--- src/rtl/gf_pow_ctrl_if.sv ---
// gf_pow_ctrl_if: request/response bundle between operand logic and gf_pow_ctrl.
//   start  : request strobe (sampled only while the controller is idle)
//   inv    : inverse mode, forces exponent 254
//   base   : 8-bit operand
//   exp    : 8-bit exponent
//   poly   : low byte of the field polynomial (x^8 implicit)
//   busy   : high during the 16 compute cycles
//   done   : one-cycle strobe when result becomes valid
//   result : base^exp, held until the next accepted request
interface gf_pow_ctrl_if;
  logic       start;
  logic       inv;
  logic [7:0] base;
  logic [7:0] exp;
  logic [7:0] poly;
  logic       busy;
  logic       done;
  logic [7:0] result;

  modport master (
    output start, inv, base, exp, poly,
    input  busy, done, result
  );

  modport slave (
    input  start, inv, base, exp, poly,
    output busy, done, result
  );
endinterface

--- src/rtl/gf_pow_ctrl.sv ---
// gf_pow_ctrl: sequential GF(2^8) exponentiation (base^exp mod poly) using one
// shared combinational multiplier and left-to-right square-and-multiply.
// Inverse mode computes base^254. Fixed 17-cycle request-to-result latency.
//   clk   : rising-edge clock
//   rst_n : asynchronous active-low reset
//   bus   : gf_pow_ctrl_if.slave (start/inv/base/exp/poly in, busy/done/result out)
module gf_pow_ctrl (
  input  logic          clk,
  input  logic          rst_n,
  gf_pow_ctrl_if.slave  bus
);

  localparam int unsigned W       = 8;
  localparam int unsigned KW      = 3;
  localparam int unsigned INV_EXP = 254;

  typedef enum logic [1:0] {
    S_IDLE = 2'd0,
    S_SQR  = 2'd1,
    S_MUL  = 2'd2,
    S_DONE = 2'd3
  } state_t;

  state_t        state;
  logic [W-1:0]  r;
  logic [W-1:0]  base_q;
  logic [W-1:0]  exp_q;
  logic [W-1:0]  poly_q;
  logic [KW-1:0] k;
  logic          busy_q;
  logic          done_q;
  logic [W-1:0]  result_q;

  logic [W-1:0]  mul_b;
  logic [W-1:0]  mul_out;

  // Squaring uses (r, r); the multiply step uses (r, base_q).
  assign mul_b = (state == S_MUL) ? base_q : r;

  galoisadd u_mul (
    .a   (r),
    .b   (mul_b),
    .i   (poly_q),
    .out (mul_out)
  );

  // Control FSM with all datapath and output registers.
  always_ff @(posedge clk or negedge rst_n) begin
    if (!rst_n) begin
      state    <= S_IDLE;
      r        <= '0;
      base_q   <= '0;
      exp_q    <= '0;
      poly_q   <= '0;
      k        <= '0;
      busy_q   <= 1'b0;
      done_q   <= 1'b0;
      result_q <= '0;
    end else begin
      done_q <= 1'b0;
      case (state)
        S_IDLE: begin
          if (bus.start) begin
            base_q <= bus.base;
            poly_q <= bus.poly;
            exp_q  <= bus.inv ? W'(INV_EXP) : bus.exp;
            r      <= W'(1);
            k      <= KW'(7);
            busy_q <= 1'b1;
            state  <= S_SQR;
          end
        end
        S_SQR: begin
          r     <= mul_out;
          state <= S_MUL;
        end
        S_MUL: begin
          // The cycle is spent even for a zero bit so latency is data-independent.
          if (exp_q[k]) begin
            r <= mul_out;
          end
          if (k == KW'(0)) begin
            busy_q <= 1'b0;
            state  <= S_DONE;
          end else begin
            k     <= k - KW'(1);
            state <= S_SQR;
          end
        end
        S_DONE: begin
          result_q <= r;
          done_q   <= 1'b1;
          state    <= S_IDLE;
        end
        default: begin
          state <= S_IDLE;
        end
      endcase
    end
  end

  assign bus.busy   = busy_q;
  assign bus.done   = done_q;
  assign bus.result = result_q;

endmodule

// galoisadd: combinational GF(2^8) multiply, out = a*b mod (x^8 + i).
module galoisadd (
  input  logic [7:0] a,
  input  logic [7:0] b,
  input  logic [7:0] i,
  output logic [7:0] out
);

  // Shift-and-add: accumulate a*x^j for each set bit of b, reducing as we shift.
  always_comb begin
    logic [7:0] acc;
    logic [7:0] sh;
    acc = 8'h00;
    sh  = a;
    for (int j = 0; j < 8; j++) begin
      if (b[j]) begin
        acc = acc ^ sh;
      end
      sh = {sh[6:0], 1'b0} ^ (sh[7] ? i : 8'h00);
    end
    out = acc;
  end

endmodule

--- src/flat_wrapper.sv ---
// flat-port wrapper written by rule: the top's interface ports become plain ports
module gf_pow_ctrl_flat 
  (clk, rst_n, bus_start, bus_inv, bus_base, bus_exp, bus_poly, bus_busy, bus_done, bus_result);
  gf_pow_ctrl_if bus_i ();
  input  logic clk;
  input  logic rst_n;
  input wire logic [$bits(bus_i.start)-1:0] bus_start;
  input wire logic [$bits(bus_i.inv)-1:0] bus_inv;
  input wire logic [$bits(bus_i.base)-1:0] bus_base;
  input wire logic [$bits(bus_i.exp)-1:0] bus_exp;
  input wire logic [$bits(bus_i.poly)-1:0] bus_poly;
  output wire logic [$bits(bus_i.busy)-1:0] bus_busy;
  output wire logic [$bits(bus_i.done)-1:0] bus_done;
  output wire logic [$bits(bus_i.result)-1:0] bus_result;
  assign bus_i.start = bus_start;
  assign bus_i.inv = bus_inv;
  assign bus_i.base = bus_base;
  assign bus_i.exp = bus_exp;
  assign bus_i.poly = bus_poly;
  assign bus_busy = bus_i.busy;
  assign bus_done = bus_i.done;
  assign bus_result = bus_i.result;
  gf_pow_ctrl u_core (.clk(clk), .rst_n(rst_n), .bus(bus_i));
endmodule
--- config.mk ---
export PLATFORM = asap7
export DESIGN_NAME = gf_pow_ctrl_flat
export DESIGN_NICKNAME = d
export VERILOG_FILES = /design/src/rtl/gf_pow_ctrl_if.sv /design/src/rtl/gf_pow_ctrl.sv /design/src/flat_wrapper.sv
export SDC_FILE = /design/constraint.sdc
export NUM_CORES = 1
export LEC_CHECK = 0
export ABC_AREA = 0
export BUFFER_PORTS_ARGS = -buffer_cell BUFx2_ASAP7_75t_R
export CAP_MARGIN = 20
export CORE_MARGIN = 2.5
export CORE_UTILIZATION = 50
export CORNER = TC
export CTS_CLUSTER_SIZE = 20
export DETAILED_ROUTE_END_ITERATION = 8
export GPL_TIMING_DRIVEN = 1
export PLACE_DENSITY = 0.7
export SLEW_MARGIN = 15
export SYNTH_ARGS = -nofsm -noshare
export SYNTH_HDL_FRONTEND = slang
export SYNTH_HIERARCHICAL = 1
export SYNTH_MINIMUM_KEEP_SIZE = 0
export SYNTH_SLANG_ARGS = --single-unit
--- constraint.sdc ---
# times in ps, capacitances in fF
create_clock -name clk -period 866 [get_ports clk]
set_input_delay 0 -clock clk [delete_from_list [all_inputs] [get_ports clk]]
set_output_delay 0 -clock clk [all_outputs]
set_load 0.5 [all_outputs]
# Yosys cells after proc, flatten, opt, wreduce, memory -nomap -nowiden
# Index checks and enable logic that the tools add are counted.
totals:
  reg_bits: 47
  inputBits: 28
  output_inout_bits: 10
  word_cells: 72
classes:
  add_sub_neg: 1
  n_lt_le_gt_ge: 1
  n_eq_ne: 7
  muxes: 32
  bitwise_logic: 14
  reduce_logical: 8
op_table:
  columns: ["cell", "n"]
  rows:
  - ["two-way mux 8 bit", 19]
  - ["XOR 8 bit", 14]
  - ["one-hot mux 8 bit (3 select lines)", 1]
  - ["AND reduction 3 bit", 3]
  - ["!= test 2 bit, second input constant", 4]
  - ["one-hot mux 2 bit (4 select lines)", 1]
  - ["two-way mux 3 bit", 2]
  - ["one-hot mux 3 bit (2 select lines)", 1]
  - ["== test 2 bit, second input constant", 2]
  - ["less-than comparator 3 x 4 -> 1 bit, second input constant", 1]
  - ["two-way mux 1 bit", 4]
  - ["two-way mux 2 bit", 2]
  - ["binary-select mux 1 bit (select 3 bit)", 1]
  - ["logical NOT 3 bit", 1]
  - ["nonzero test 3 bit", 1]
  - ["subtractor 3 x 1 -> 3 bit, second input constant", 1]
  - ["== test 2 x 1 -> 1 bit, second input constant", 1]
  - ["logical NOT 2 bit", 1]
  - ["one-hot mux 1 bit (2 select lines)", 1]
  - ["AND reduction 2 bit", 1]
  - ["nonzero test 2 bit", 1]

# Depth between registers and ports, before layout
# Gate-level depths: netlist (run 1).
depth:
  depth_word: 19
  depth_mapped: 19
  ltp_nobuf: 16

# By module
# The synthesis (run 1) kept the hierarchy.
by_module_without_submodules:
  columns: ["module", "n_inst", "cells_per_inst", "area_per_inst_um2", "seq_area_each_um2"]
  rows:
  - ["galoisadd", 1, 396, 43.653, 0.000]
  - ["gf_pow_ctrl", 1, 246, 35.196, 17.817]

# Worst setup path before layout (run 1)
# OpenSTA, ideal clock, no wires.
synth_timing:
  path_type: "flip-flop to flip-flop"
  from: "register u_core.r[6]"
  to: "register u_core.r[2]"
  setup_ps: 8.6
  arrival_time_ps: 578.3
  required_time_ps: 857.4
  setup_slack_ps: 279.1
  stages_incl_launch_ff: 19
  n_path_buf: 2
  period_less_slack_ps: 586.9
  path_cell_list: "DFFASRHQNx1 -> INVx1 -> BUFx3 -> NOR2x1 -> OA31x2 -> OR3x1 -> XOR2x2 -> OR4x1 -> AO21x1 -> AND3x1 -> BUFx6f -> OA211x2 -> OR3x1 -> AND2x4 -> AND3x1 -> OR3x1 -> XNOR2x1 -> AND2x2 -> AO221x2"
synth_via:
  elab_chain_len: 17
  elab_cells_between_ends: 28
  classes_between: "mux (15); bitwise (13)"
synth_lines:
  columns: ["item", "line_no", "rtl"]
  rows:
  - ["start, declared", "gf_pow_ctrl.sv:25", "logic [W-1:0] r;"]
  - ["start signal, assigned", "gf_pow_ctrl.sv:74", "r <= mul_out;"]
  - ["start signal, assigned", "gf_pow_ctrl.sv:80", "r <= mul_out;"]
  - ["XOR 8 bit", "gf_pow_ctrl.sv:126", "sh = {sh[6:0], 1'b0} ^ (sh[7] ? i : 8'h00);"]
  - ["two-way mux 8 bit", "gf_pow_ctrl.sv:126", null]
  - ["XOR 8 bit", "gf_pow_ctrl.sv:126", null]
  - ["XOR 8 bit / two-way mux 8 bit (equally long branches)", "gf_pow_ctrl.sv:124, gf_pow_ctrl.sv:126", null]
  - ["two-way mux 8 bit / XOR 8 bit (equally long branches)", "gf_pow_ctrl.sv:123, gf_pow_ctrl.sv:126", null]
  - ["XOR 8 bit / two-way mux 8 bit (equally long branches)", "gf_pow_ctrl.sv:124, gf_pow_ctrl.sv:126", null]
  - ["two-way mux 8 bit / XOR 8 bit (equally long branches)", "gf_pow_ctrl.sv:123, gf_pow_ctrl.sv:126", null]
  - ["XOR 8 bit / two-way mux 8 bit (equally long branches)", "gf_pow_ctrl.sv:124, gf_pow_ctrl.sv:126", null]
  - ["[... 2 more ...]", null, null]
  - ["two-way mux 8 bit / XOR 8 bit (equally long branches)", "gf_pow_ctrl.sv:123, gf_pow_ctrl.sv:126", null]
  - ["XOR 8 bit / two-way mux 8 bit (equally long branches)", "gf_pow_ctrl.sv:124, gf_pow_ctrl.sv:126", null]
  - ["two-way mux 8 bit / XOR 8 bit (equally long branches)", "gf_pow_ctrl.sv:123, gf_pow_ctrl.sv:126", null]
  - ["XOR 8 bit", "gf_pow_ctrl.sv:124", "acc = acc ^ sh;"]
  - ["two-way mux 8 bit *", "gf_pow_ctrl.sv:123", "if (b[j]) begin"]
  - ["net u_core.mul_out[2]", "gf_pow_ctrl.sv:35", "logic [W-1:0] mul_out;"]
  - ["two-way mux 8 bit", "gf_pow_ctrl.sv:79", "if (exp_q[k]) begin"]
  - ["one-hot mux 8 bit (3 select lines) *", "gf_pow_ctrl.sv:61", "case (state)"]
# The timed path passes the listed nets; every way through them passes the cells marked *. The select of a mux whose other input is x is not followed.
# A chain may end at the register's enable or synchronous reset.

# Final worst setup path (run 1)
layout_timing:
  from: "register u_core.r[7]"
  to: "register u_core.r[2]"
layout_via:
  elab_chain_len: 18
  elab_cells_between_ends: 31
  classes_between: "mux (17); bitwise (14)"
layout_lines:
  columns: ["item", "line_no"]
  rows:
  - ["two-way mux 8 bit", "gf_pow_ctrl.sv:126"]
  - ["XOR 8 bit", "gf_pow_ctrl.sv:126"]
  - ["XOR 8 bit / two-way mux 8 bit (equally long branches)", "gf_pow_ctrl.sv:124, gf_pow_ctrl.sv:126"]
  - ["two-way mux 8 bit / XOR 8 bit (equally long branches)", "gf_pow_ctrl.sv:123, gf_pow_ctrl.sv:126"]
  - ["XOR 8 bit / two-way mux 8 bit (equally long branches)", "gf_pow_ctrl.sv:124, gf_pow_ctrl.sv:126"]
  - ["two-way mux 8 bit / XOR 8 bit (equally long branches)", "gf_pow_ctrl.sv:123, gf_pow_ctrl.sv:126"]
  - ["XOR 8 bit / two-way mux 8 bit (equally long branches)", "gf_pow_ctrl.sv:124, gf_pow_ctrl.sv:126"]
  - ["two-way mux 8 bit / XOR 8 bit (equally long branches)", "gf_pow_ctrl.sv:123, gf_pow_ctrl.sv:126"]
  - ["[... 3 more ...]", null]
  - ["two-way mux 8 bit / XOR 8 bit (equally long branches)", "gf_pow_ctrl.sv:123, gf_pow_ctrl.sv:126"]
  - ["XOR 8 bit / two-way mux 8 bit (equally long branches)", "gf_pow_ctrl.sv:124, gf_pow_ctrl.sv:126"]
  - ["two-way mux 8 bit / XOR 8 bit (equally long branches)", "gf_pow_ctrl.sv:123, gf_pow_ctrl.sv:126"]
  - ["XOR 8 bit", "gf_pow_ctrl.sv:124"]
  - ["two-way mux 8 bit *", "gf_pow_ctrl.sv:123"]
  - ["net u_core.mul_out[2]", "gf_pow_ctrl.sv:35"]
  - ["two-way mux 8 bit", "gf_pow_ctrl.sv:79"]
  - ["one-hot mux 8 bit (3 select lines) *", "gf_pow_ctrl.sv:61"]
# Marks and branches as above.

==> results of run 1 <==
[timing repair]
action	4_1_cts	5_1_grt
endpoints found under the hold margin	72	0
setup endpoints to repair	0	0
hold buffers	73	0
[synthesized netlist by cell type, types with 4 or more instances]
master       instances  area [µm²]
XNOR2x2             71        11.4
AND2x2              68        5.95
INVx1               59        2.58
OA21x2              59        6.02
DFFASRHQNx1         47        17.8
AO21x1              46        4.02
NAND2x1             46        4.02
AND3x1              40        3.50
NOR2x1              32        2.80
BUFx2               28        2.04
OR3x1               26        2.27
XNOR2x1             11        1.92
OA211x2             10        1.17
XOR2x2              10        1.60
AOI21x1              9        1.05
AO32x1               8       0.933
BUFx6f               6       0.875
OAI21x1              6       0.700
AND4x1               5       0.510
AO221x2              5       0.802
OR4x1                5       0.510
AOI22x1              4       0.583
BUFx3                4       0.350
NOR3x1               4       0.642
OR2x2                4       0.350
[per-layer routing]
metal	routed length, µm	vias up
M2	627	3349
M5	45	0
M7	0	-
M6	0	0
M4	160	38
M1	-	2344
M3	911	337
[critical path, delay by kind of cell (launching register included)]
kind / cells / cell delay, ps
AOI/OAI and AO/OA: 4 / 156
xor gates and xnor gates: 2 / 73
buffers and inverters: 3 / 103
DFF: 1 / 77
and+or+nand+nor: 8 / 270
[sequential cells by signal, summed over array words and instances (netlist names)]
signal / flops
u_core/bus.busy: 1
u_core/k: 3
u_core/state: 2
u_core/base_q: 8
u_core/r: 8
u_core/bus.result: 8
u_core/bus.done: 1
u_core/exp_q: 8
u_core/poly_q: 8
[logic make-up (layout without fill, tap and decap cells)]
kind of cell	after synthesis	in the layout	synth area share
compound gates	162	162	0.228
xor+xnor	92	92	0.189
buf+inv	99	181	0.0771
flops	47	47	0.226
other cells	1	47	0.000555
simple gates	241	241	0.279
[through the flow]
| stage | hold WS [ps] | utilization | std cells | area (µm²) |
|---|---|---|---|---|
| finish | 4.39 | 0.589 | 860 | 89.2 |
| global route | 2.52 | 0.589 | 860 | 89.2 |
| CTS | 0.215 | 0.589 | 860 | 89.2 |
| detailed placement | 25.0 | 0.548 | 779 | 83.0 |
| global placement | 24.9 | 0.548 | 779 | 83.0 |
| floorplan | -21.2 | - | 688 | 80.9 |
[placed cells by master (no fill, tap or decap), drive strengths merged]
master	n
BUF	120
XNOR2	82
AND2	70
INV	61
OA21	59
DFFASRHQN	47
TIEHI	47
NAND2	47
AO21	46
AND3	40
NOR2	34
OR3	26
OA211	10
XOR2	10
AOI21	9
AO32	8
AO221	7
OAI21	6
AND4	6
OR4	5
AOI22	4
OR2	4
NOR3	4
AOI221	3
AND5	3
OA31	3
AO22	3
AOI211	2
AO31	1
AO33	1
NAND3	1
OR5	1
[layout make-up]
class / count / share of cell area
clock buffers: 6 / 0.00801
clock inverters: 2 / 0.00196
inverters: 59 / 0.0289
multi-input cells: 495 / 0.615
flip-flops and latches: 47 / 0.200
well taps: 90 / 0.0294
tie cells: 47 / 0.0230
repair buffers: 114 / 0.0938
[path summary, 6_finish.rpt]
kind / from / to / slack, ps / cells after the start
setup / recovery: u_core/r[7] / u_core/r[2] / 170 / 17
hold / removal: bus_inv / u_core/exp_q[0] / 4 / 5
setup reg to reg: u_core/r[7] / u_core/r[2] / 170 / 17
hold reg to reg: u_core/bus.busy / u_core/bus.busy / 57 / 1
max in group asynchronous: rst_n / u_core/exp_q[7] / 811 / 5
min in group asynchronous: rst_n / u_core/exp_q[1] / 11 / 5
==> impl_results.md, run 1 <==
- Setup_tns: 0 ps
- Drt via density: 7.06
- Worst EP arrival: 755 ps
- Root Buffer: BUFx4
- Row Count: 45
- Final setup margin: 170 ps
- Crit. End Element: register
- Area grow syn2layout: 13.2%
- Worst Skew: 4.00 ps
- CP required: 925 ps
- Top FF cell, synth: DFFASRHQNx1
- Nets: 797
- Final setup viols: 0
- Tightest Pin Transition: 266 ps
- Fin crit share: 0.804
- Clock Tree Buf Depth: 2
- Clk sinks: 47
- Vias in the first global route: 5578
- Status: complete, no violations
- Slowest CP cell: DFFASRHQNx1
- GRT Overall Usage: 0.0679
- Clock transition at path regs: 29 ps
- Total grt overflow: 0
- Initial DRC count: 165
- Die W: 17.6 µm
- Worst-skew pair later-pin latency: 59 ps
- Post-route antenna net violation count: 0
- ANT cells: 0
- H-tree depth: 2
- Register area: 17.8 µm²
- GR Layer Usage M3: 0.148
- M4 Use GR: 0.0160
- M2 Track Usage GR: 0.149
- Syn Std Cell Area: 78.8 µm²
- Final WL: 1750 µm
- YS warnings: 34
- Dpl ws: 186 ps
- Mean Syn Cell Area: 0.123 µm²
- Sequential area share after synthesis: 0.226
- Post-CTS Setup Bufs: 0
- Crit-path cells: INVx1 > BUFx3 > INVx1 > OA211x2 > OR3x1 > XOR2x2 > OR4x1 > AO21x1 > AND3x1 > OA211x2 > OR3x1 > AND2x4 > AND3x1 > OR3x1 > XNOR2x1 > AND2x2 > AO221x2
- RD Place Congestion: 0.576
- Gate count of the mapped netlist: 642
- Global routing's busiest layer: M2
- Post-synth cell types: 41
- Resized Gates After CTS: 0
- Fillers: 807
- DR pass1 iterations: 4
- Crit start category: register
- Setup CP Type: reg -> reg
- CTS Buf Count: 5
- Die Area: 308 µm²
- Largest net degree at the start of global routing: 33
- Crit-path max cell delay: 77 ps
- Slew margin rel.: 0.169
- Share of layout cells above drive strength 1: 0.468
- Num ports: 38
- HP Class: in -> reg
- Min cycle time layout: 696 ps
- WL/cell: 2.03 µm
- Multi-input gate area: 54.9 µm²
- Yosys reg bits: 47
- Final Hold Viols: 0
- DR DRC count: 0
- Maximum operating frequency: 1.44 GHz
- Max FO, Critical Path: 21
- Die H: 17.6 µm
- Asr flop ratio synth: 1.00
- Final Max Tran Viols: 0
- Core Area: 152 µm²
- Global-route wire length before repair: 2760 µm
- DP HPWL: 1280 µm
- CTS tree: built
- Vias: 6068
- Starting density of the core: 0.520
- Port-buffer cells: 37
- Unrepaired setup endpoints after global routing: no
- Most frequent CP cell: OR3x1
- Maxcap violations: 0
Power of run 1 is not shown: default switching activity piles up to over one toggle a cycle in this logic, so the estimate is an artifact.
==> run 2: changes to the inputs <==
clock period = 700 ps   (was 866 ps; I/O delays follow)
==> run 2 against run 1 <==
Global-route usage decreased by 0.14 points. Critical path type unchanged. Via count decreased by 1.5%. First-iteration DRC count down 35%. Setup slack worse by 110 ps. Routed wire length fell by 2.0%. Non-clock buffer count grew 10.
==> impl_results.md, run 2 (synthesis results as in run 1) <==
- Largest net degree at the start of global routing: 33 (unchanged)
- Tightest Pin Transition: 258 ps (-8.26 ps)
- M3 WL: 877 µm (-3.7%)
- DR DRC count: 0 (unchanged)
- Hold Path Origin: bus_poly[0]
- Fin crit share: 0.920 (+0.116)
- Resized Gates After CTS: 0 (unchanged)
- Final Max Tran Viols: 0 (unchanged)
- CP required: 753 ps (-172 ps)
- Slew margin rel.: 0.195 (+0.0258)
- Vias in the first global route: 5574 (-0.072%)
- Num ports: 38 (unchanged)
- Die H: 17.6 µm (unchanged)
- Area grow syn2layout: 14.1%
- WL/cell: 1.97 µm (-3.1%)
- Max FO, Critical Path: 13 (-38%)
- Initial DRC count: 108 (-35%)
- Maxcap violations: 0 (unchanged)
- Worst-skew pair later-pin latency: 59 ps (about the same)
- Port-buffer cells: 37 (unchanged)
- Setup_tns: 0 ps (unchanged)
- Share of layout cells above drive strength 1: 0.474 (+0.00683)
- Final WL: 1710 µm (-2.0%)
- FF-to-FF setup slack: 56 ps (-114 ps)
- M2 WL: 634 µm (+1.1%)
- Status: complete, no violations
- Global-route wire length before repair: 2710 µm (-2.0%)
- Die Area: 308 µm² (unchanged)
- Post-CTS Setup Bufs: 0 (unchanged)
- Nets: 807 (+1.3%)
- Vias: 5976 (-1.5%)
- CTS Buf Count: 5 (unchanged)
- Maximum operating frequency: 1.55 GHz (+8.1%)
- Clk sinks: 47 (unchanged)
- Worst flop-to-flop path startpoint: u_core/poly_q[5]
- Worst R2R End: u_core/r[4]
- GRT Overall Usage: 0.0666 (-0.00138)
- Most frequent cells in the layout: BUFx2 (112), XNOR2x2 (71), AND2x2 (68), INVx1 (59), OA21x2 (59)
- Post-route antenna net violation count: 0 (unchanged)
- CTS tree: built
- Final setup viols: 0 (unchanged)
- DR pass1 iterations: 4 (unchanged)
- Fillers: 798 (-1.1%)
- ANT cells: 0 (unchanged)
- Clock Tree Buf Depth: 2 (unchanged)
- Crit start category: register
- Hold EP: u_core/poly_q[0]
- Min cycle time layout: 644 ps (-52.1 ps)
- Unrepaired setup endpoints after global routing: no
- Starting density of the core: 0.520 (unchanged)
- Crit. End Element: register
- Clock transition at path regs: 28 ps (about the same)
- FF-to-FF path depth: 16 (-1)
- Cells on Worst Hold Path: 5 (unchanged)
- HP Class: in -> reg
- Total grt overflow: 0 (unchanged)
- Commonest non-fill, non-tap cell in the layout: BUFx2
- Final Hold Viols: 0 (unchanged)
- Setup CP Type: reg -> reg
- Die W: 17.6 µm (unchanged)
- Root Buffer: BUFx4
- Worst EP arrival: 697 ps (-58 ps)
- Routed wl M4: 165 µm (+3.1%)
- Core Area: 152 µm² (unchanged)
- RD Place Congestion: 0.572 (-0.64%)
- Drt via density: 6.87 (-2.6%)
- H-tree depth: 2 (unchanged)
- Row Count: 45 (unchanged)
- Worst Skew: 4.32 ps (+0.318 ps)
- DP HPWL: 1300 µm (+1.3%)
run 2: cell count changes in the layout (fill, tap and decap cells not counted), sizes merged:
cell  previous run  this run
BUF            120       130
run 2: worst max path at each step:
stage | from | to | slack, ps | depth (start not counted)
final | u_core/poly_q[5] | u_core/r[4] | 56 | 16
after global routing | u_core/poly_q[5] | u_core/r[4] | 39 | 16
after CTS | u_core/poly_q[5] | u_core/r[4] | 62 | 16
after detailed placement | u_core/poly_q[5] | u_core/r[4] | 67 | 16
after global placement | u_core/poly_q[7] | u_core/r[4] | 74 | 16
after floorplan | u_core/r[6] | u_core/r[2] | 113 | 18
run 2: layout make-up:
cell class	count	area [µm²]	area share
clock buffers	6	0.583	0.00648
clock inverters	2	0.146	0.00162
inverters	59	2.58	0.0287
multi-input cells	495	54.9	0.610
flip-flops and latches	47	17.8	0.198
well taps	90	2.62	0.0292
tie cells	47	2.06	0.0228
repair buffers	124	9.29	0.103
run 2: routing by layer:
layer / vias to the layer above / share of wire / GRT usage
M5: 0 / 0.019 / 0.0104
M7: - / 0 / 0
M1: 2365 / - / -
M6: 0 / 0 / 0
M4: 32 / 0.096 / 0.0161
M2: 3269 / 0.37 / 0.147
M3: 310 / 0.51 / 0.145
run 2: critical path, cell delays in order (launching register included):
cell and delay [ps]:
DFFASRHQNx1 59, INVx1 59, INVx1 40, AND5x1 34, OR3x1 34, XOR2x2 40, OR4x1 53, AO21x1 32
AND3x1 40, OA211x2 49, OR3x1 42, AND2x4 29, AND3x1 18, OR3x1 32, XNOR2x1 22, AND2x2 21
AO221x2 32
run 2: timing repair:
| action | in CTS | in global routing |
|---|---|---|
| endpoints found under the setup margin | 0 | 0 |
| hold buffers | 74 | 0 |
| endpoints found under the hold margin | 72 | 0 |
run 2: through the flow:
step           setup slack [ps]  hold WS, ps  instance area [µm²]  std cells  utilization
2_1_floorplan               113        -21.2                 80.9        688            -
3_3_place_gp               74.4         24.7                 83.9        788        0.553
3_5_place_dp               66.5         25.0                 83.9        788        0.553
4_1_cts                    62.3         6.22                 90.0        870        0.594
5_1_grt                    39.2         5.47                 90.0        870        0.594
6_report                   55.7         7.75                 90.0        870        0.594
Power of run 2 is left out for the same reason.
==> run 3: changes to the inputs <==
ABC_AREA = 1   (was 0)
==> run 3 against run 2 <==
Via count fell by 22%. Clock skew rose by 0.10 ps. Cell area fell by 11%. First-iteration DRC count fell by 45%. Global-route usage fell by 0.72 points. Area after synthesis fell by 14%. Die area fell by 10%. Sequential share of layout area rose by 2.3 points. Critical path depth rose by 4. Routed wire length fell by 23%. Synthesized cell count fell by 16%. Sequential cell count did not move. Critical endpoint unchanged. Largest cell class unchanged.
==> impl_results.md, run 3 <==
- DP HPWL: 1010 µm (-22%)
- Row Count: 42 (-6.7%)
- Slew margin rel.: 0.365 (+0.171)
- Resized Gates After CTS: 0 (unchanged)
- DR pass1 iterations: 3 (-1)
- Starting density of the core: 0.516 (-0.00412)
- Worst flop-to-flop path startpoint: u_core/r[7]
- Worst-skew pair later-pin latency: 60 ps (+2 ps)
- FF-to-FF path depth: 20 (+4)
- CP required: 742 ps (-11 ps)
- Vias in the first global route: 4606 (-17%)
- Yosys reg bits: 47 (unchanged)
- Asr flop ratio synth: 1.00 (unchanged)
- H-tree depth: 2 (unchanged)
- DP Cell Count: 692 (-12%)
- Vias: 4647 (-22%)
- CTS tree: built
- Cells on Worst Hold Path: 5 (unchanged)
- Final setup viols: 0 (unchanged)
- Top FF cell, synth: DFFASRHQNx1
- Clock Tree Buf Depth: 2 (unchanged)
- Area grow syn2layout: 19.1%
- Syn Std Cell Area: 67.6 µm² (-14%)
- Mean Syn Cell Area: 0.126 µm² (+2.4%)
- Slowest CP cell: DFFASRHQNx1
- RD Place Congestion: 0.558 (-2.4%)
- Simple-gate share of the synthesized area: 0.255 (-0.0246)
- Most frequent CP cell: NAND2x1
- Setup_tns: 0 ps (unchanged)
- Final WL: 1310 µm (-23%)
- Share of layout cells above drive strength 1: 0.367 (-0.107)
- Clock transition at path regs: 29 ps (about the same)
- Nets: 727 (-9.9%)
- Largest family of logic cells by synthesized area: simple AND/OR/NAND/NOR gates
- Largest net degree at the start of global routing: 46 (+39%)
- YS warnings: 34 (unchanged)
- Hold_buf cts: 84 (+14%)
- Most frequent cells in the layout: BUFx2 (121), NAND2x1 (80), NOR2x1 (80), INVx1 (61), XOR2x2 (61)
- Adder and majority cell fraction of the synthesized area: 0 (unchanged)
- Setup CP Type: reg -> reg
- Min cycle time layout: 632 ps (-12.2 ps)
- Die W: 16.6 µm (-5.3%)
- Root Buffer: BUFx4
- Crit start category: register
- Maxcap violations: 0 (unchanged)
- ANT cells: 0 (unchanged)
- Fillers: 704 (-12%)
- Global-route wire length before repair: 2200 µm (-19%)
- Hold Path Origin: bus_base[3]
- Worst Skew: 4.42 ps (+0.104 ps)
- Initial DRC count: 59 (-45%)
- Yosys top cell by area: DFFASRHQNx1
- Hold EP: u_core/base_q[3]
- Post-route antenna net violation count: 0 (unchanged)
- Die H: 16.6 µm (-5.3%)
- Top cells by area, synth: DFFASRHQNx1 (26%), XOR2x2 (14%), NAND2x1 (10%)
- Core Area: 131 µm² (-14%)
- CTS Buf Count: 5 (unchanged)
- Max FO, Critical Path: 8 (-5)
- Tightest Pin Transition: 203 ps (-54.6 ps)
- Compound-cell area share of the yosys netlist: 0.172 (-0.0554)
- Total grt overflow: 0 (unchanged)
- Num ports: 38 (unchanged)
- Crit. End Element: register
- Most common library cells after synthesis: NAND2x1 (80), NOR2x1 (80), INVx1 (61), XOR2x2 (61), DFFASRHQNx1 (47)
- WL/cell: 1.67 µm (-15%)
- FF-to-FF setup slack: 68 ps (+12 ps)
- Worst R2R End: u_core/r[4]
- Commonest non-fill, non-tap cell in the layout: BUFx2
- Fin crit share: 0.903 (-0.0174)
- Sequential area share after synthesis: 0.263 (+0.0375)
- Worst EP arrival: 674 ps (-23 ps)
- Crit-path max cell delay: 76 ps (+17 ps)
- Crit-path cells: INVx1 > NAND2x1 > XOR2x2 > INVx2 > XOR2x2 > NOR2x1 > XOR2x2 > XNOR2x1 > INVx2 > NAND2x1 > AOI21x1 > NAND2x2 > NAND2x2 > INVx4 > OAI21x1 > NAND2x1 > XOR2x1 > AND3x1 > NAND2x1 > NAND2x1
- DR DRC count: 0 (unchanged)
- Status: complete, no violations
- Drt via density: 5.93 (-14%)
- Unrepaired setup endpoints after global routing: no
- Post-CTS Setup Bufs: 0 (unchanged)
- GRT Overall Usage: 0.0594 (-0.00719)
- Gate count of the mapped netlist: 538 (-16%)
- Port-buffer cells: 37 (unchanged)
- Final Max Tran Viols: 0 (unchanged)
- Maximum operating frequency: 1.58 GHz (+1.9%)
- Xor/xnor share of the synthesized area: 0.233 (+0.0434)
- HP Class: in -> reg
- Clk sinks: 47 (unchanged)
- Final Non-Filler Cells: 784 (-9.9%)
- Post-synth cell types: 29 (-29%)
- Top cell type's share of synthesized area: 0.263 (+0.0375)
- Die Area: 277 µm² (-10%)
- Final Hold Viols: 0 (unchanged)
-- run 3: worst max path at each step --
| stage | start | to | slack, ps | cells past startpoint |
|---|---|---|---|---|
| floorplan | u_core/r[7] | u_core/r[1] | 123 | 21 |
| global placement | u_core/r[7] | u_core/r[7] | 88 | 19 |
| detailed placement | u_core/r[7] | u_core/r[4] | 76 | 20 |
| CTS | u_core/r[7] | u_core/r[4] | 74 | 20 |
| global route | u_core/r[7] | u_core/r[5] | 49 | 20 |
| finish | u_core/r[7] | u_core/r[4] | 68 | 20 |
-- run 3: kinds of logic (layout without fill, tap and decap cells) --
family	after synthesis	in the layout
XOR/XNOR	97	97
flip-flops	47	47
AO/OA/AOI/OAI	112	112
other	1	47
AND/OR/NAND/NOR	189	189
buffers and inverters	92	208
-- run 3: worst max-delay path, delay by kind of cell (launching register included) --
family	cells	cell delay, ps
buffers and inverters	4	102
DFF	1	76
and+or+nand+nor	9	205
AOI/OAI and AO/OA	2	36
xor gates and xnor gates	5	188
-- run 3: per-stage QoR --
step | util | area, µm² | hold WS (ps) | setup slack [ps]
6_report | 0.614 | 80.5 | 6.57 | 67.9
4_1_cts | 0.614 | 80.5 | 4.04 | 73.9
3_3_place_gp | 0.561 | 73.5 | 24.7 | 87.7
3_5_place_dp | 0.561 | 73.5 | 24.8 | 76.2
2_1_floorplan | - | 69.6 | -21.2 | 123
5_1_grt | 0.614 | 80.5 | 5.64 | 49.1
-- run 3: layout make-up --
| cell class | instances | area [µm²] | area share |
|---|---|---|---|
| sequential | 47 | 17.8 | 0.221 |
| inverter | 76 | 3.62 | 0.0449 |
| timing repair buffer | 124 | 9.08 | 0.113 |
| tie | 47 | 2.06 | 0.0255 |
| clock buffer | 6 | 0.685 | 0.00851 |
| tap | 84 | 2.45 | 0.0304 |
| clock inverter | 2 | 0.190 | 0.00235 |
| multi-input combinational | 398 | 44.6 | 0.554 |
-- run 3: routing by layer --
metal	share of wire	wire length, µm	global-route usage
M7	0	0	0
M6	0	0	0
M5	0.021	28	0.0110
M4	0.059	78	0.0173
M3	0.52	681	0.128
M2	0.40	523	0.129
Power of run 3 is left out for the same reason.
